### src/rtl/w4823_cmem_ctrl_if.sv
// Bus bundle for the coefficient-memory load controller.
// Covers the config, stream, FIR-busy and CMEM write signals. The master side drives config and stream.
interface w4823_cmem_ctrl_if #(
  parameter int unsigned AW = 6,
  parameter int unsigned DW = 17
);
  logic          cfg_start;
  logic [AW-1:0] cfg_base;
  logic [AW:0]   cfg_len;
  logic          cfg_abort;
  logic          fir_busy;
  logic          s_valid;
  logic [DW-1:0] s_data;
  logic          s_ready;
  logic [AW-1:0] caddr;
  logic [DW-1:0] cin;
  logic          cload;
  logic          busy;
  logic          done;
  logic          err;

  modport master (
    output cfg_start, cfg_base, cfg_len, cfg_abort, fir_busy, s_valid, s_data,
    input  s_ready, caddr, cin, cload, busy, done, err
  );

  modport slave (
    input  cfg_start, cfg_base, cfg_len, cfg_abort, fir_busy, s_valid, s_data,
    output s_ready, caddr, cin, cload, busy, done, err
  );
endinterface

### src/rtl/w4823_cmem_ctrl.sv
// Coefficient memory load controller.
// Streams a burst of words into CMEM at a wrapping address, and pauses while the FIR is reading.
module w4823_cmem_ctrl #(
  parameter int unsigned AW = 6,
  parameter int unsigned DW = 17
) (
  input logic               clk2,
  input logic               rst_n,
  w4823_cmem_ctrl_if.slave  bus
);
  localparam int unsigned LW    = AW + 1;
  localparam int unsigned DEPTH = 1 << AW;

  typedef enum logic {IDLE = 1'b0, LOAD = 1'b1} state_e;

  state_e        state_q, state_d;
  logic [AW-1:0] ptr_q, ptr_d;
  logic [LW-1:0] rem_q, rem_d;
  logic [AW-1:0] caddr_q, caddr_d;
  logic [DW-1:0] cin_q, cin_d;
  logic          cload_q, cload_d;
  logic          done_q, done_d;
  logic          err_q, err_d;
  logic          busy_q;
  logic          len_ok;
  logic          accept;

  // Abort takes priority over a word offered in the same cycle
  assign bus.s_ready = (state_q == LOAD) & ~bus.fir_busy & (rem_q != '0);
  assign accept      = bus.s_valid & bus.s_ready & ~bus.cfg_abort;
  assign len_ok      = (bus.cfg_len != '0) && (bus.cfg_len <= LW'(DEPTH));

  always_comb begin
    state_d = state_q;
    ptr_d   = ptr_q;
    rem_d   = rem_q;
    caddr_d = caddr_q;
    cin_d   = cin_q;
    cload_d = 1'b0;
    done_d  = 1'b0;
    err_d   = err_q;
    case (state_q)
      IDLE: begin
        if (bus.cfg_start) begin
          if (len_ok) begin
            state_d = LOAD;
            ptr_d   = bus.cfg_base;
            rem_d   = bus.cfg_len;
            err_d   = 1'b0;
          end else begin
            err_d = 1'b1;
          end
        end
      end
      LOAD: begin
        if (bus.cfg_abort) begin
          state_d = IDLE;
          rem_d   = '0;
          err_d   = 1'b1;
        end else begin
          if (bus.cfg_start) err_d = 1'b1;
          // The address pointer wraps naturally at the top of CMEM
          if (accept) begin
            cload_d = 1'b1;
            caddr_d = ptr_q;
            cin_d   = bus.s_data;
            ptr_d   = ptr_q + AW'(1);
            rem_d   = rem_q - LW'(1);
            if (rem_q == LW'(1)) begin
              done_d  = 1'b1;
              state_d = IDLE;
            end
          end
        end
      end
      default: state_d = IDLE;
    endcase
  end

  // A reset also discards any write being registered on the same edge
  always_ff @(posedge clk2) begin
    if (!rst_n) begin
      state_q <= IDLE;
      ptr_q   <= '0;
      rem_q   <= '0;
      caddr_q <= '0;
      cin_q   <= '0;
      cload_q <= 1'b0;
      done_q  <= 1'b0;
      err_q   <= 1'b0;
      busy_q  <= 1'b0;
    end else begin
      state_q <= state_d;
      ptr_q   <= ptr_d;
      rem_q   <= rem_d;
      caddr_q <= caddr_d;
      cin_q   <= cin_d;
      cload_q <= cload_d;
      done_q  <= done_d;
      err_q   <= err_d;
      busy_q  <= (state_d == LOAD);
    end
  end

  assign bus.caddr = caddr_q;
  assign bus.cin   = cin_q;
  assign bus.cload = cload_q;
  assign bus.done  = done_q;
  assign bus.err   = err_q;
  assign bus.busy  = busy_q;
endmodule

### src/flat_wrapper.sv
// flat-port wrapper written by rule: the top's interface ports become plain ports
module w4823_cmem_ctrl_flat 
#(
  parameter int unsigned AW = 6,
  parameter int unsigned DW = 17
)
  (clk2, rst_n, bus_cfg_start, bus_cfg_base, bus_cfg_len, bus_cfg_abort, bus_fir_busy, bus_s_valid, bus_s_data, bus_s_ready, bus_caddr, bus_cin, bus_cload, bus_busy, bus_done, bus_err);
  w4823_cmem_ctrl_if #(.AW(AW), .DW(DW)) bus_i ();
  input logic clk2;
  input logic rst_n;
  input wire logic [$bits(bus_i.cfg_start)-1:0] bus_cfg_start;
  input wire logic [$bits(bus_i.cfg_base)-1:0] bus_cfg_base;
  input wire logic [$bits(bus_i.cfg_len)-1:0] bus_cfg_len;
  input wire logic [$bits(bus_i.cfg_abort)-1:0] bus_cfg_abort;
  input wire logic [$bits(bus_i.fir_busy)-1:0] bus_fir_busy;
  input wire logic [$bits(bus_i.s_valid)-1:0] bus_s_valid;
  input wire logic [$bits(bus_i.s_data)-1:0] bus_s_data;
  output wire logic [$bits(bus_i.s_ready)-1:0] bus_s_ready;
  output wire logic [$bits(bus_i.caddr)-1:0] bus_caddr;
  output wire logic [$bits(bus_i.cin)-1:0] bus_cin;
  output wire logic [$bits(bus_i.cload)-1:0] bus_cload;
  output wire logic [$bits(bus_i.busy)-1:0] bus_busy;
  output wire logic [$bits(bus_i.done)-1:0] bus_done;
  output wire logic [$bits(bus_i.err)-1:0] bus_err;
  assign bus_i.cfg_start = bus_cfg_start;
  assign bus_i.cfg_base = bus_cfg_base;
  assign bus_i.cfg_len = bus_cfg_len;
  assign bus_i.cfg_abort = bus_cfg_abort;
  assign bus_i.fir_busy = bus_fir_busy;
  assign bus_i.s_valid = bus_s_valid;
  assign bus_i.s_data = bus_s_data;
  assign bus_s_ready = bus_i.s_ready;
  assign bus_caddr = bus_i.caddr;
  assign bus_cin = bus_i.cin;
  assign bus_cload = bus_i.cload;
  assign bus_busy = bus_i.busy;
  assign bus_done = bus_i.done;
  assign bus_err = bus_i.err;
  w4823_cmem_ctrl #(.AW(AW), .DW(DW)) u_core (.clk2(clk2), .rst_n(rst_n), .bus(bus_i));
endmodule
### config.mk
export PLATFORM = ihp-sg13g2
export DESIGN_NAME = w4823_cmem_ctrl_flat
export DESIGN_NICKNAME = d
export VERILOG_FILES = /design/src/rtl/w4823_cmem_ctrl_if.sv /design/src/rtl/w4823_cmem_ctrl.sv /design/src/flat_wrapper.sv
export SDC_FILE = /design/constraint.sdc
export NUM_CORES = 1
export LEC_CHECK = 0
export CORE_ASPECT_RATIO = 0.7
export CORE_MARGIN = 20
export CORE_UTILIZATION = 54
export DETAILED_ROUTE_END_ITERATION = 6
export DONT_BUFFER_PORTS = 1
export GPL_TIMING_DRIVEN = 0
export PLACE_DENSITY = 0.73
export SYNTH_ARGS = -nofsm -noshare
export SYNTH_HDL_FRONTEND = slang
export SYNTH_SLANG_ARGS = --single-unit
### constraint.sdc
create_clock -name clk2 -period 1.45 [get_ports clk2]
set_input_delay 0.145 -clock clk2 [delete_from_list [all_inputs] [get_ports clk2]]
set_output_delay 0.145 -clock clk2 [all_outputs]
set_load 0.01 [all_outputs]
==> reports/metrics.csv, run 1 <==
stage,metric,value,unit
status,status,"complete, no violations",
clock_tree,clkTransAtPathRegs,40,ps
worst_setup_path,cp_num_buf_inv,5,
clock_tree,cts_tree,done,
pwr,power.share.sequential,69.3,%
worst_setup_path,crit_family,buffers and inverters,
die,chipWidth,142.2,um
clock_tree,cts.path.max_buffers,2,
placement,io_buffers,0,
synth,yosys.cell_types.count,36,
finish,area_growth,18.90,%
placement,dpl.cell_count,268,
finish,nets,330,
detailed_routing,wl_metal2,4125,um
global_routing,antenna_found_initial,0,
pwr,peakVddDrop,2668,uV
synth,synth-seq-cells,40,
die,rows,18,
clock_tree,cts_root_buf,buf_4,
synth,synthCells,217,
clock_tree,clock_latency,230,ps
pwr,power-per-cell-area,475.7,nW/um^2
detailed_routing,ant_nets,0,
detailed_routing,vias,1713,
timing,drv_fanout,0,
worst_setup_path,critPathKind,reg2reg,
timing,skew,5.945,ps
pwr,p_int,1865,uW
clock_tree,cts_buffers,9,
clock_tree,cts_max_level,3,
run,drv_cap,0,
timing,timing.final.crit_share,94.66,%
pwr,p_switching,366.9,uW
die,io-pin-count,64,
timing,hold_violations,0,
global_routing,grt_overflow,0,
worst_hold_path,worstHoldPathType,in2reg,
timing,setup_violations,0,
timing,rsz0062_at_grt,no,
worst_setup_path,cpMaxStageDelayCell,dfrbpq_2,
synth,syn_area,3946,sq um
pwr,p_comb_share,10.0,%
pwr,total_power,2232,uW
worst_setup_path,startpoint_type,flip-flop,
finish,drive_above_1_share,13.36,%
die,dieArea,15860,sq um
synth,yosys_warnings,1,
worst_setup_path,cpPeakStageDelay,190,ps
placement,gp_congestion,0.5224,
die,start_util,57.00,%
finish,final_core_util,67.77,%
detailed_routing,vias_per_cell,5.866,
detailed_routing,wl_per_cell,27.29,um
clock_tree,hold_buffers,0,
finish,fillers,330,
detailed_routing,wl_metal3,3719,um
detailed_routing,top_layer_used,Metal5,
detailed_routing,wl_metal4,110,um
worst_setup_path,cp-end-kind,flip-flop,
global_routing,grtUsageTotal,7.273,%
pwr,switching_share,16.44,%
timing,final_max_slew_viol_count,0,
global_routing,grt_pass1_vias,1773,
timing,period_minus_slack,1373,ps
finish,antenna_cells,0,
detailed_routing,drtIter0Drc,93,
placement,dpl_cell_area,4316,sq um
worst_setup_path,crit_chain,buf_8 -> nor4_2 -> a21oi_2 -> buf_1 -> buf_2 -> nand2_2 -> buf_8 -> buf_4 -> mux2_1 -> and2_1,
placement,dp_hpwl,6233,um
global_routing,grt_pass1_wl,12410,um
worst_setup_path,cp_max_fo,8,
worst_setup_path,crit_arrival,1490,ps
finish,fin_cells,292,
detailed_routing,drtPass1Iterations,4,
finish,stdcell_area,4692,sq um
pwr,leakagePower,0.1665,uW
timing,tightest_slew,262.3,ps
finish,layout_commonest_cell,tiehi,
clock_tree,clkSinkCount,40,
synth,seq_area_frac_synth,49.66,%
worst_setup_path,required,1570,ps
worst_setup_path,cp_common_cell,buf_8,
die,core-area,6924,sq um
finish,layout_common_cells,"tiehi, dfrbpq_1, and2_1, buf_1, mux2_1",
timing,hold_ws,25.91,ps
synth,syn_avg_cell_area,18.19,sq um
timing,max_freq,0.7286,GHz
global_routing,grt_max_degree,9,
detailed_routing,drt_wl_total,7968,um
timing,slew_headroom,89.54,%
die,taps,0,
detailed_routing,drc,0,
pwr,pwr-share-clk,20.7,%
synth,synth-main-ff-cell,dfrbpq_1,
die,die_y,111.5,um
-- worst reg2reg max path, delay by kind of cell (launching register included) --
| kind | cells | stage delay, ps |
|---|---|---|
| flip-flops | 1 | 190 |
| AND/OR/NAND/NOR | 3 | 330 |
| AO/OA/AOI/OAI | 1 | 110 |
| multiplexers | 1 | 170 |
| buffers and inverters | 5 | 450 |
-- synthesized netlist by cell type (all sizes together) (5+ instances only) --
| library cell | count | area [sq um] |
|---|---|---|
| a21o | 9 | 114.3 |
| nor2 | 10 | 72.58 |
| nor2b | 6 | 58.06 |
| buf | 13 | 194.1 |
| nand2 | 11 | 83.46 |
| nor3 | 8 | 87.09 |
| a21oi | 16 | 156.0 |
| o21ai | 11 | 99.79 |
| and2 | 29 | 263.1 |
| mux2 | 23 | 417.3 |
| nand2b | 5 | 45.36 |
| dfrbpq | 40 | 1960 |
| inv | 8 | 43.55 |
-- registers in the layout, summed over array words and instances (netlist names) --
signal	count
u_core.bus.caddr	6
u_core.bus.cin	17
u_core.bus.cload	1
u_core.bus.done	1
u_core.bus.err	1
u_core.ptr_q	6
u_core.rem_q	7
u_core.state_q	1
-- cells by family after synthesis --
kind of cell / Yosys count / share of synthesized area [%]
other cells: 1 / 0.1839
flops: 40 / 49.66
mux: 23 / 10.58
simple gates: 86 / 20.87
buf+inv: 21 / 6.023
xor+xnor: 2 / 0.7357
compound gates: 44 / 11.95
-- worst paths after layout --
| check | start | to | slack [ps] | cells after the start |
|---|---|---|---|---|
| max | u_core.rem_q[0]$_SDFFE_PN0P_ | u_core.bus.caddr[0]$_SDFFE_PN0P_ | 80 | 10 |
| min reg2reg | u_core.rem_q[6]$_SDFFE_PN0P_ | u_core.rem_q[6]$_SDFFE_PN0P_ | 330 | 2 |
| max reg2reg | u_core.rem_q[0]$_SDFFE_PN0P_ | u_core.bus.caddr[0]$_SDFFE_PN0P_ | 80 | 10 |
| min | bus_cfg_len[6] | u_core.rem_q[6]$_SDFFE_PN0P_ | 30 | 2 |
-- timing repair --
| action | 4_1_cts | 5_1_grt |
|---|---|---|
| setup endpoints to repair | 26 | 28 |
| setup buffers | 14 | 4 |
| pin swaps | 4 | 6 |
| resized for setup | 8 | 15 |
-- power by group through the flow --
stage          sequential, uW  clock (uW)  combinational, uW
2_1_floorplan            1560           0                138
4_1_cts                  1550         473                203
3_3_place_gp             1560           0                163
6_report                 1550         463                222
5_1_grt                  1550         512                244
3_5_place_dp             1560           0                173
-- stage by stage --
stage | setup WS, ps | setup TNS (ps)
after floorplan | 263.5 | 0
after CTS | 5.938 | 0
after global routing | 5.751 | 0
final | 77.47 | 0
after detailed placement | -238.4 | -4483
after global placement | 114.4 | 0
-- area by class of cell --
class | count | area, sq um | share of cell area, %
Inverter | 8 | 43.55 | 0.9281
Buffer | 12 | 199.6 | 4.254
Multi-Input combinational cell | 155 | 1751 | 37.32
Timing Repair Buffer | 28 | 315.7 | 6.729
Sequential cell | 40 | 1961 | 41.80
Clock buffer | 9 | 130.6 | 2.784
Tie cell | 40 | 290.3 | 6.187
-- routing by layer --
metal	track usage, %	vias to the layer above
Metal1	-	898
Metal2	17.47	777
Metal3	12.23	34
Metal4	0	4
Metal5	0	-
Note: power is estimated with default switching activity, not from simulation.
==> run 2: changes to the inputs <==
--- a/config.mk
+++ b/config.mk
@@ -8,3 +8,2 @@
 export CORE_ASPECT_RATIO = 0.7
-export CORE_MARGIN = 20
 export CORE_UTILIZATION = 54
==> constraint.sdc (replaced) <==
create_clock -name clk2 -period 1.45 [get_ports clk2]
set_input_delay 0.2175 -clock clk2 [delete_from_list [all_inputs] [get_ports clk2]]
set_output_delay 0.2175 -clock clk2 [all_outputs]
set_load 0.01 [all_outputs]
==> run 2 against run 1 <==
Total power is 0.47% lower. Worst hold slack better by 67 ps. Cell area is 1.2% lower. Sequential share of layout area is 0.56 points higher.
==> reports/metrics.csv, run 2 (synthesis results as in run 1) <==
stage,metric,value,unit
worst_setup_path,cpPeakStageDelay,210,ps
timing,tightest_slew,319.6,ps
clock_tree,cts.path.max_buffers,2,
placement,dp_hpwl,6090,um
finish,layout_commonest_cell,tiehi,
pwr,power.share.sequential,69.7,%
timing,setup_violations,0,
placement,io_buffers,0,
clock_tree,clkTransAtPathRegs,40,ps
die,die_y,106.5,um
global_routing,grt_max_degree,9,
pwr,switching_share,16.19,%
global_routing,grt_pass1_vias,1783,
worst_setup_path,startpoint_type,flip-flop,
worst_hold_path,hold_path_depth,2,
clock_tree,clock_latency,230,ps
finish,fin_cells,289,
die,chipWidth,137.2,um
timing,hold_violations,0,
status,status,"complete, no violations",
clock_tree,cts_buffers,9,
placement,dpl.cell_count,268,
worst_setup_path,cp_num_cells,9,
pwr,p_switching,359.7,uW
detailed_routing,vias_per_cell,5.789,
worst_setup_path,crit_family,compound AO/OA/AOI/OAI gates,
die,io-pin-count,64,
finish,nets,327,
detailed_routing,wl_per_cell,27.18,um
worst_setup_path,reg2reg_depth,9,
detailed_routing,drt_wl_total,7856,um
pwr,total_power,2221,uW
timing,skew,4.468,ps
clock_tree,cts_max_level,3,
clock_tree,cts_tree,done,
timing,hold_ws,92.90,ps
die,dieArea,14610,sq um
die,start_util,57.00,%
finish,final_core_util,66.93,%
detailed_routing,ant_nets,0,
finish,antenna_cells,0,
timing,drv_fanout,0,
timing,slew_headroom,87.25,%
run,drv_cap,0,
timing,max_freq,0.7207,GHz
pwr,pwr-share-clk,20.5,%
pwr,p_int,1861,uW
timing,final_max_slew_viol_count,0,
worst_setup_path,critPathKind,reg2reg,
worst_setup_path,crit_chain,buf_16 -> nor4_2 -> a21oi_2 -> a221oi_1 -> buf_4 -> buf_8 -> buf_8 -> nand3_1 -> a21oi_1,
global_routing,grt_overflow,0,
global_routing,grt_pass1_wl,12190,um
pwr,power-per-cell-area,479.4,nW/um^2
pwr,peakVddDrop,3608,uV
clock_tree,clkSinkCount,40,
worst_setup_path,cpMaxStageDelayCell,dfrbpq_2,
worst_setup_path,cp_num_buf_inv,4,
worst_hold_path,worstHoldPathType,in2reg,
timing,period_minus_slack,1388,ps
worst_setup_path,crit_arrival,1480,ps
die,rows,18,
clock_tree,cts_root_buf,buf_4,
worst_setup_path,required,1550,ps
timing,finalSetupTns,0,ps
finish,area_growth,17.43,%
placement,gp_congestion,0.5040,
worst_setup_path,cp_max_fo,8,
timing,timing.final.crit_share,95.69,%
die,core-area,6924,sq um
worst_setup_path,cp_common_cell,buf_8,
finish,layout_common_cells,"tiehi, dfrbpq_1, and2_1, buf_1, mux2_1",
detailed_routing,drtIter0Drc,83,
detailed_routing,vias,1673,
worst_setup_path,cp-end-kind,flip-flop,
pwr,p_comb_share,9.8,%
finish,largest_register_ffs,17,
detailed_routing,drtPass1Iterations,4,
detailed_routing,drc,0,
die,taps,0,
global_routing,grtUsageTotal,7.845,%
finish,drive_above_1_share,12.80,%
global_routing,antenna_found_initial,0,
finish,fillers,341,
pwr,leakagePower,0.1681,uW
run 2: cell types whose count changed in the layout (fill, tap and decap cells not counted), sizes merged:
cell,before,now
buf,49,46
run 2: worst paths after layout:
path,start,slack (ps),to
worst min-delay path,bus_cfg_len[6],90,u_core.rem_q[6]$_SDFFE_PN0P_
worst min register to register,u_core.rem_q[6]$_SDFFE_PN0P_,320,u_core.rem_q[6]$_SDFFE_PN0P_
worst max-delay path,u_core.rem_q[0]$_SDFFE_PN0P_,60,u_core.rem_q[3]$_SDFFE_PN0P_
worst max register to register,u_core.rem_q[0]$_SDFFE_PN0P_,60,u_core.rem_q[3]$_SDFFE_PN0P_
run 2: cell type report:
cell class                      instances  area, sq um  share of cell area (%)
Sequential cell                        40         1963                   42.36
Multi-Input combinational cell        155         1745                   37.67
Timing Repair Buffer                   25        290.3                   6.265
Tie cell                               40        290.3                   6.265
Buffer                                 12        170.6                   3.681
Clock buffer                            9        130.6                   2.819
Inverter                                8        43.55                  0.9397
run 2: what timing repair did:
item                       in CTS  in global routing
pin swaps                       2                  6
resized for setup               6                 12
hold buffers                    0                  0
setup endpoints to repair      26                 28
setup buffers                  13                  3
run 2: through the flow:
step	cell area [sq um]	worst slack, ps
after floorplan	4229	263.5
after global placement	4229	98.13
after detailed placement	4316	-214.3
after CTS	4556	4.704
after global routing	4634	-44.65
final	4634	62.45
run 2: per-layer routing:
layer   global-route usage (%)  routed length, um
Metal5                       0                 15
Metal4                       0                255
Metal3                   13.54               3604
Metal2                   18.60               3980
run 2: power by group through the flow:
stage	clock (uW)	combinational (uW)	sequential, uW
floorplan	0	138	1560
global placement	0	164	1560
detailed placement	0	174	1560
CTS	477	199	1550
global route	517	239	1550
finish	456	217	1550
==> run 3: changes to the inputs <==
- CELL_PAD_IN_SITES_DETAIL_PLACEMENT: default -> 0
- CELL_PAD_IN_SITES_GLOBAL_PLACEMENT: default -> 1
- CORE_UTILIZATION: 54 -> 49
- PLACE_DENSITY: 0.73 -> 0.82
==> run 3 against run 2 <==
Worst setup slack got worse by 15 ps. Critical path depth did not move. Sequential power barely moved. First-iteration DRC count fell by 36%.
==> reports/metrics.csv, run 3 (synthesis results as in run 1) <==
stage,metric,value,unit
finish,largest_register_ffs,17,
pwr,leakagePower,0.2122,uW
finish,fillers,410,
pwr,pwr-share-clk,20.8,%
global_routing,grt_max_degree,9,
clock_tree,clkTransAtPathRegs,40,ps
run,drv_cap,0,
pwr,power.share.sequential,69.4,%
die,die_y,110.1,um
worst_setup_path,required,1550,ps
worst_setup_path,cp-end-kind,flip-flop,
timing,period_minus_slack,1402,ps
placement,dpl_cell_area,4316,sq um
worst_setup_path,cp_num_buf_inv,4,
detailed_routing,ant_nets,0,
clock_tree,cts_buffers,9,
pwr,power-per-cell-area,480.6,nW/um^2
worst_setup_path,cp_num_cells,9,
worst_hold_path,worstHoldPathType,in2reg,
finish,layout_commonest_cell,tiehi,
worst_setup_path,startpoint_type,flip-flop,
finish,antenna_cells,0,
pwr,switching_share,16.51,%
detailed_routing,drtIter0Drc,53,
global_routing,grtUsageTotal,6.910,%
detailed_routing,drc,0,
pwr,p_comb_share,9.9,%
clock_tree,clock_latency,230,ps
finish,nets,328,
worst_hold_path,hold_path_depth,2,
placement,io_buffers,0,
pwr,p_int,1863,uW
timing,timing.final.crit_share,96.70,%
placement,dp_hpwl,5935,um
worst_setup_path,crit_chain,buf_16 -> nor4_2 -> a21oi_2 -> a221oi_1 -> buf_4 -> buf_8 -> buf_16 -> nand3_1 -> a21oi_1,
clock_tree,cts_max_level,3,
pwr,peakVddDrop,4587,uV
die,taps,0,
finish,multi_input_area,1753,sq um
worst_setup_path,crit_family,compound AO/OA/AOI/OAI gates,
detailed_routing,drt_wl_total,7762,um
global_routing,grt_overflow,0,
timing,max_freq,0.7132,GHz
detailed_routing,wl_per_cell,26.77,um
timing,drv_fanout,0,
worst_setup_path,reg2reg_depth,9,
die,rows,19,
clock_tree,cts_tree,done,
die,start_util,51.56,%
finish,area_growth,17.66,%
detailed_routing,vias,1636,
worst_setup_path,cpMaxStageDelayCell,dfrbpq_2,
worst_setup_path,critPathKind,reg2reg,
clock_tree,cts.path.max_buffers,2,
die,chipWidth,142.3,um
worst_setup_path,crit_arrival,1500,ps
clock_tree,hold_buffers,0,
global_routing,antenna_found_initial,0,
die,dieArea,15660,sq um
timing,final_max_slew_viol_count,0,
finish,stdcell_area,4643,sq um
detailed_routing,vias_per_cell,5.641,
die,io-pin-count,64,
worst_setup_path,cpPeakStageDelay,210,ps
finish,drive_above_1_share,13.45,%
pwr,p_switching,368.4,uW
timing,skew,5.118,ps
clock_tree,clkSinkCount,40,
timing,slew_headroom,90.10,%
timing,setup_violations,0,
global_routing,grt_pass1_wl,11460,um
placement,gp_congestion,0.5234,
finish,layout_common_cells,"tiehi, dfrbpq_1, and2_1, buf_1, mux2_1",
worst_setup_path,cp_common_cell,buf_16,
die,core-area,7653,sq um
timing,hold_violations,0,
timing,tightest_slew,248.3,ps
clock_tree,cts_root_buf,buf_4,
detailed_routing,drtPass1Iterations,4,
finish,seq_area,1961,sq um
global_routing,grt_pass1_vias,1714,
worst_setup_path,cp_max_fo,8,
status,status,"complete, no violations",
timing,hold_ws,87.45,ps
[run 3: changes by cell type in the layout (fill, tap and decap cells not counted), sizes merged]
cell	change
buf	+1
[run 3: what timing repair did]
item	in CTS	in global routing
pin swaps	2	8
setup buffers	5	11
setup endpoints to repair	26	28
resized for setup	6	14
[run 3: layer usage]
metal	up-vias	wire, um	part of all wire, %	global-route usage [%]
Metal5	-	0	0	0
Metal1	900	-	-	-
Metal4	0	40	0.52	0
Metal3	19	3716	48	12.48
Metal2	717	4005	52	15.39
[run 3: final timing paths]
kind                                              startpoint                            to  slack, ps
worst max-delay path            u_core.rem_q[0]$_SDFFE_PN0P_  u_core.rem_q[3]$_SDFFE_PN0P_         50
worst min register to register  u_core.rem_q[6]$_SDFFE_PN0P_  u_core.rem_q[6]$_SDFFE_PN0P_        320
worst min-delay path                          bus_cfg_len[6]  u_core.rem_q[6]$_SDFFE_PN0P_         90
worst max register to register  u_core.rem_q[0]$_SDFFE_PN0P_  u_core.rem_q[3]$_SDFFE_PN0P_         50
[run 3: final cells by class]
cell class                 count  share of cell area, %
buffer                        12                  3.673
clock buffer                   9                  2.814
inverter                       8                 0.9379
multi-input combinational    155                  37.75
sequential                    40                  42.24
tie                           40                  6.252
timing repair buffer          26                  6.331
[run 3: power groups by stage]
| stage | combinational, uW | clock, uW | sequential (uW) |
|---|---|---|---|
| after floorplan | 138 | 0 | 1560 |
| after global placement | 165 | 0 | 1560 |
| after CTS | 181 | 481 | 1550 |
| after global routing | 240 | 516 | 1550 |
| after detailed placement | 172 | 0 | 1560 |
| final | 220 | 463 | 1550 |
[run 3: per-stage QoR]
step           setup WS [ps]  std cells  setup TNS (ps)  util [%]  total power [uW]
5_1_grt               -67.65        290          -296.2     60.67              2306
2_1_floorplan          263.5        256               0         -              1695
6_report               47.82        290               0     60.67              2232
3_3_place_gp           51.26        256               0     55.26              1728
4_1_cts                16.91        282               0     58.77              2208
3_5_place_dp          -222.9        268           -3971     56.40              1736
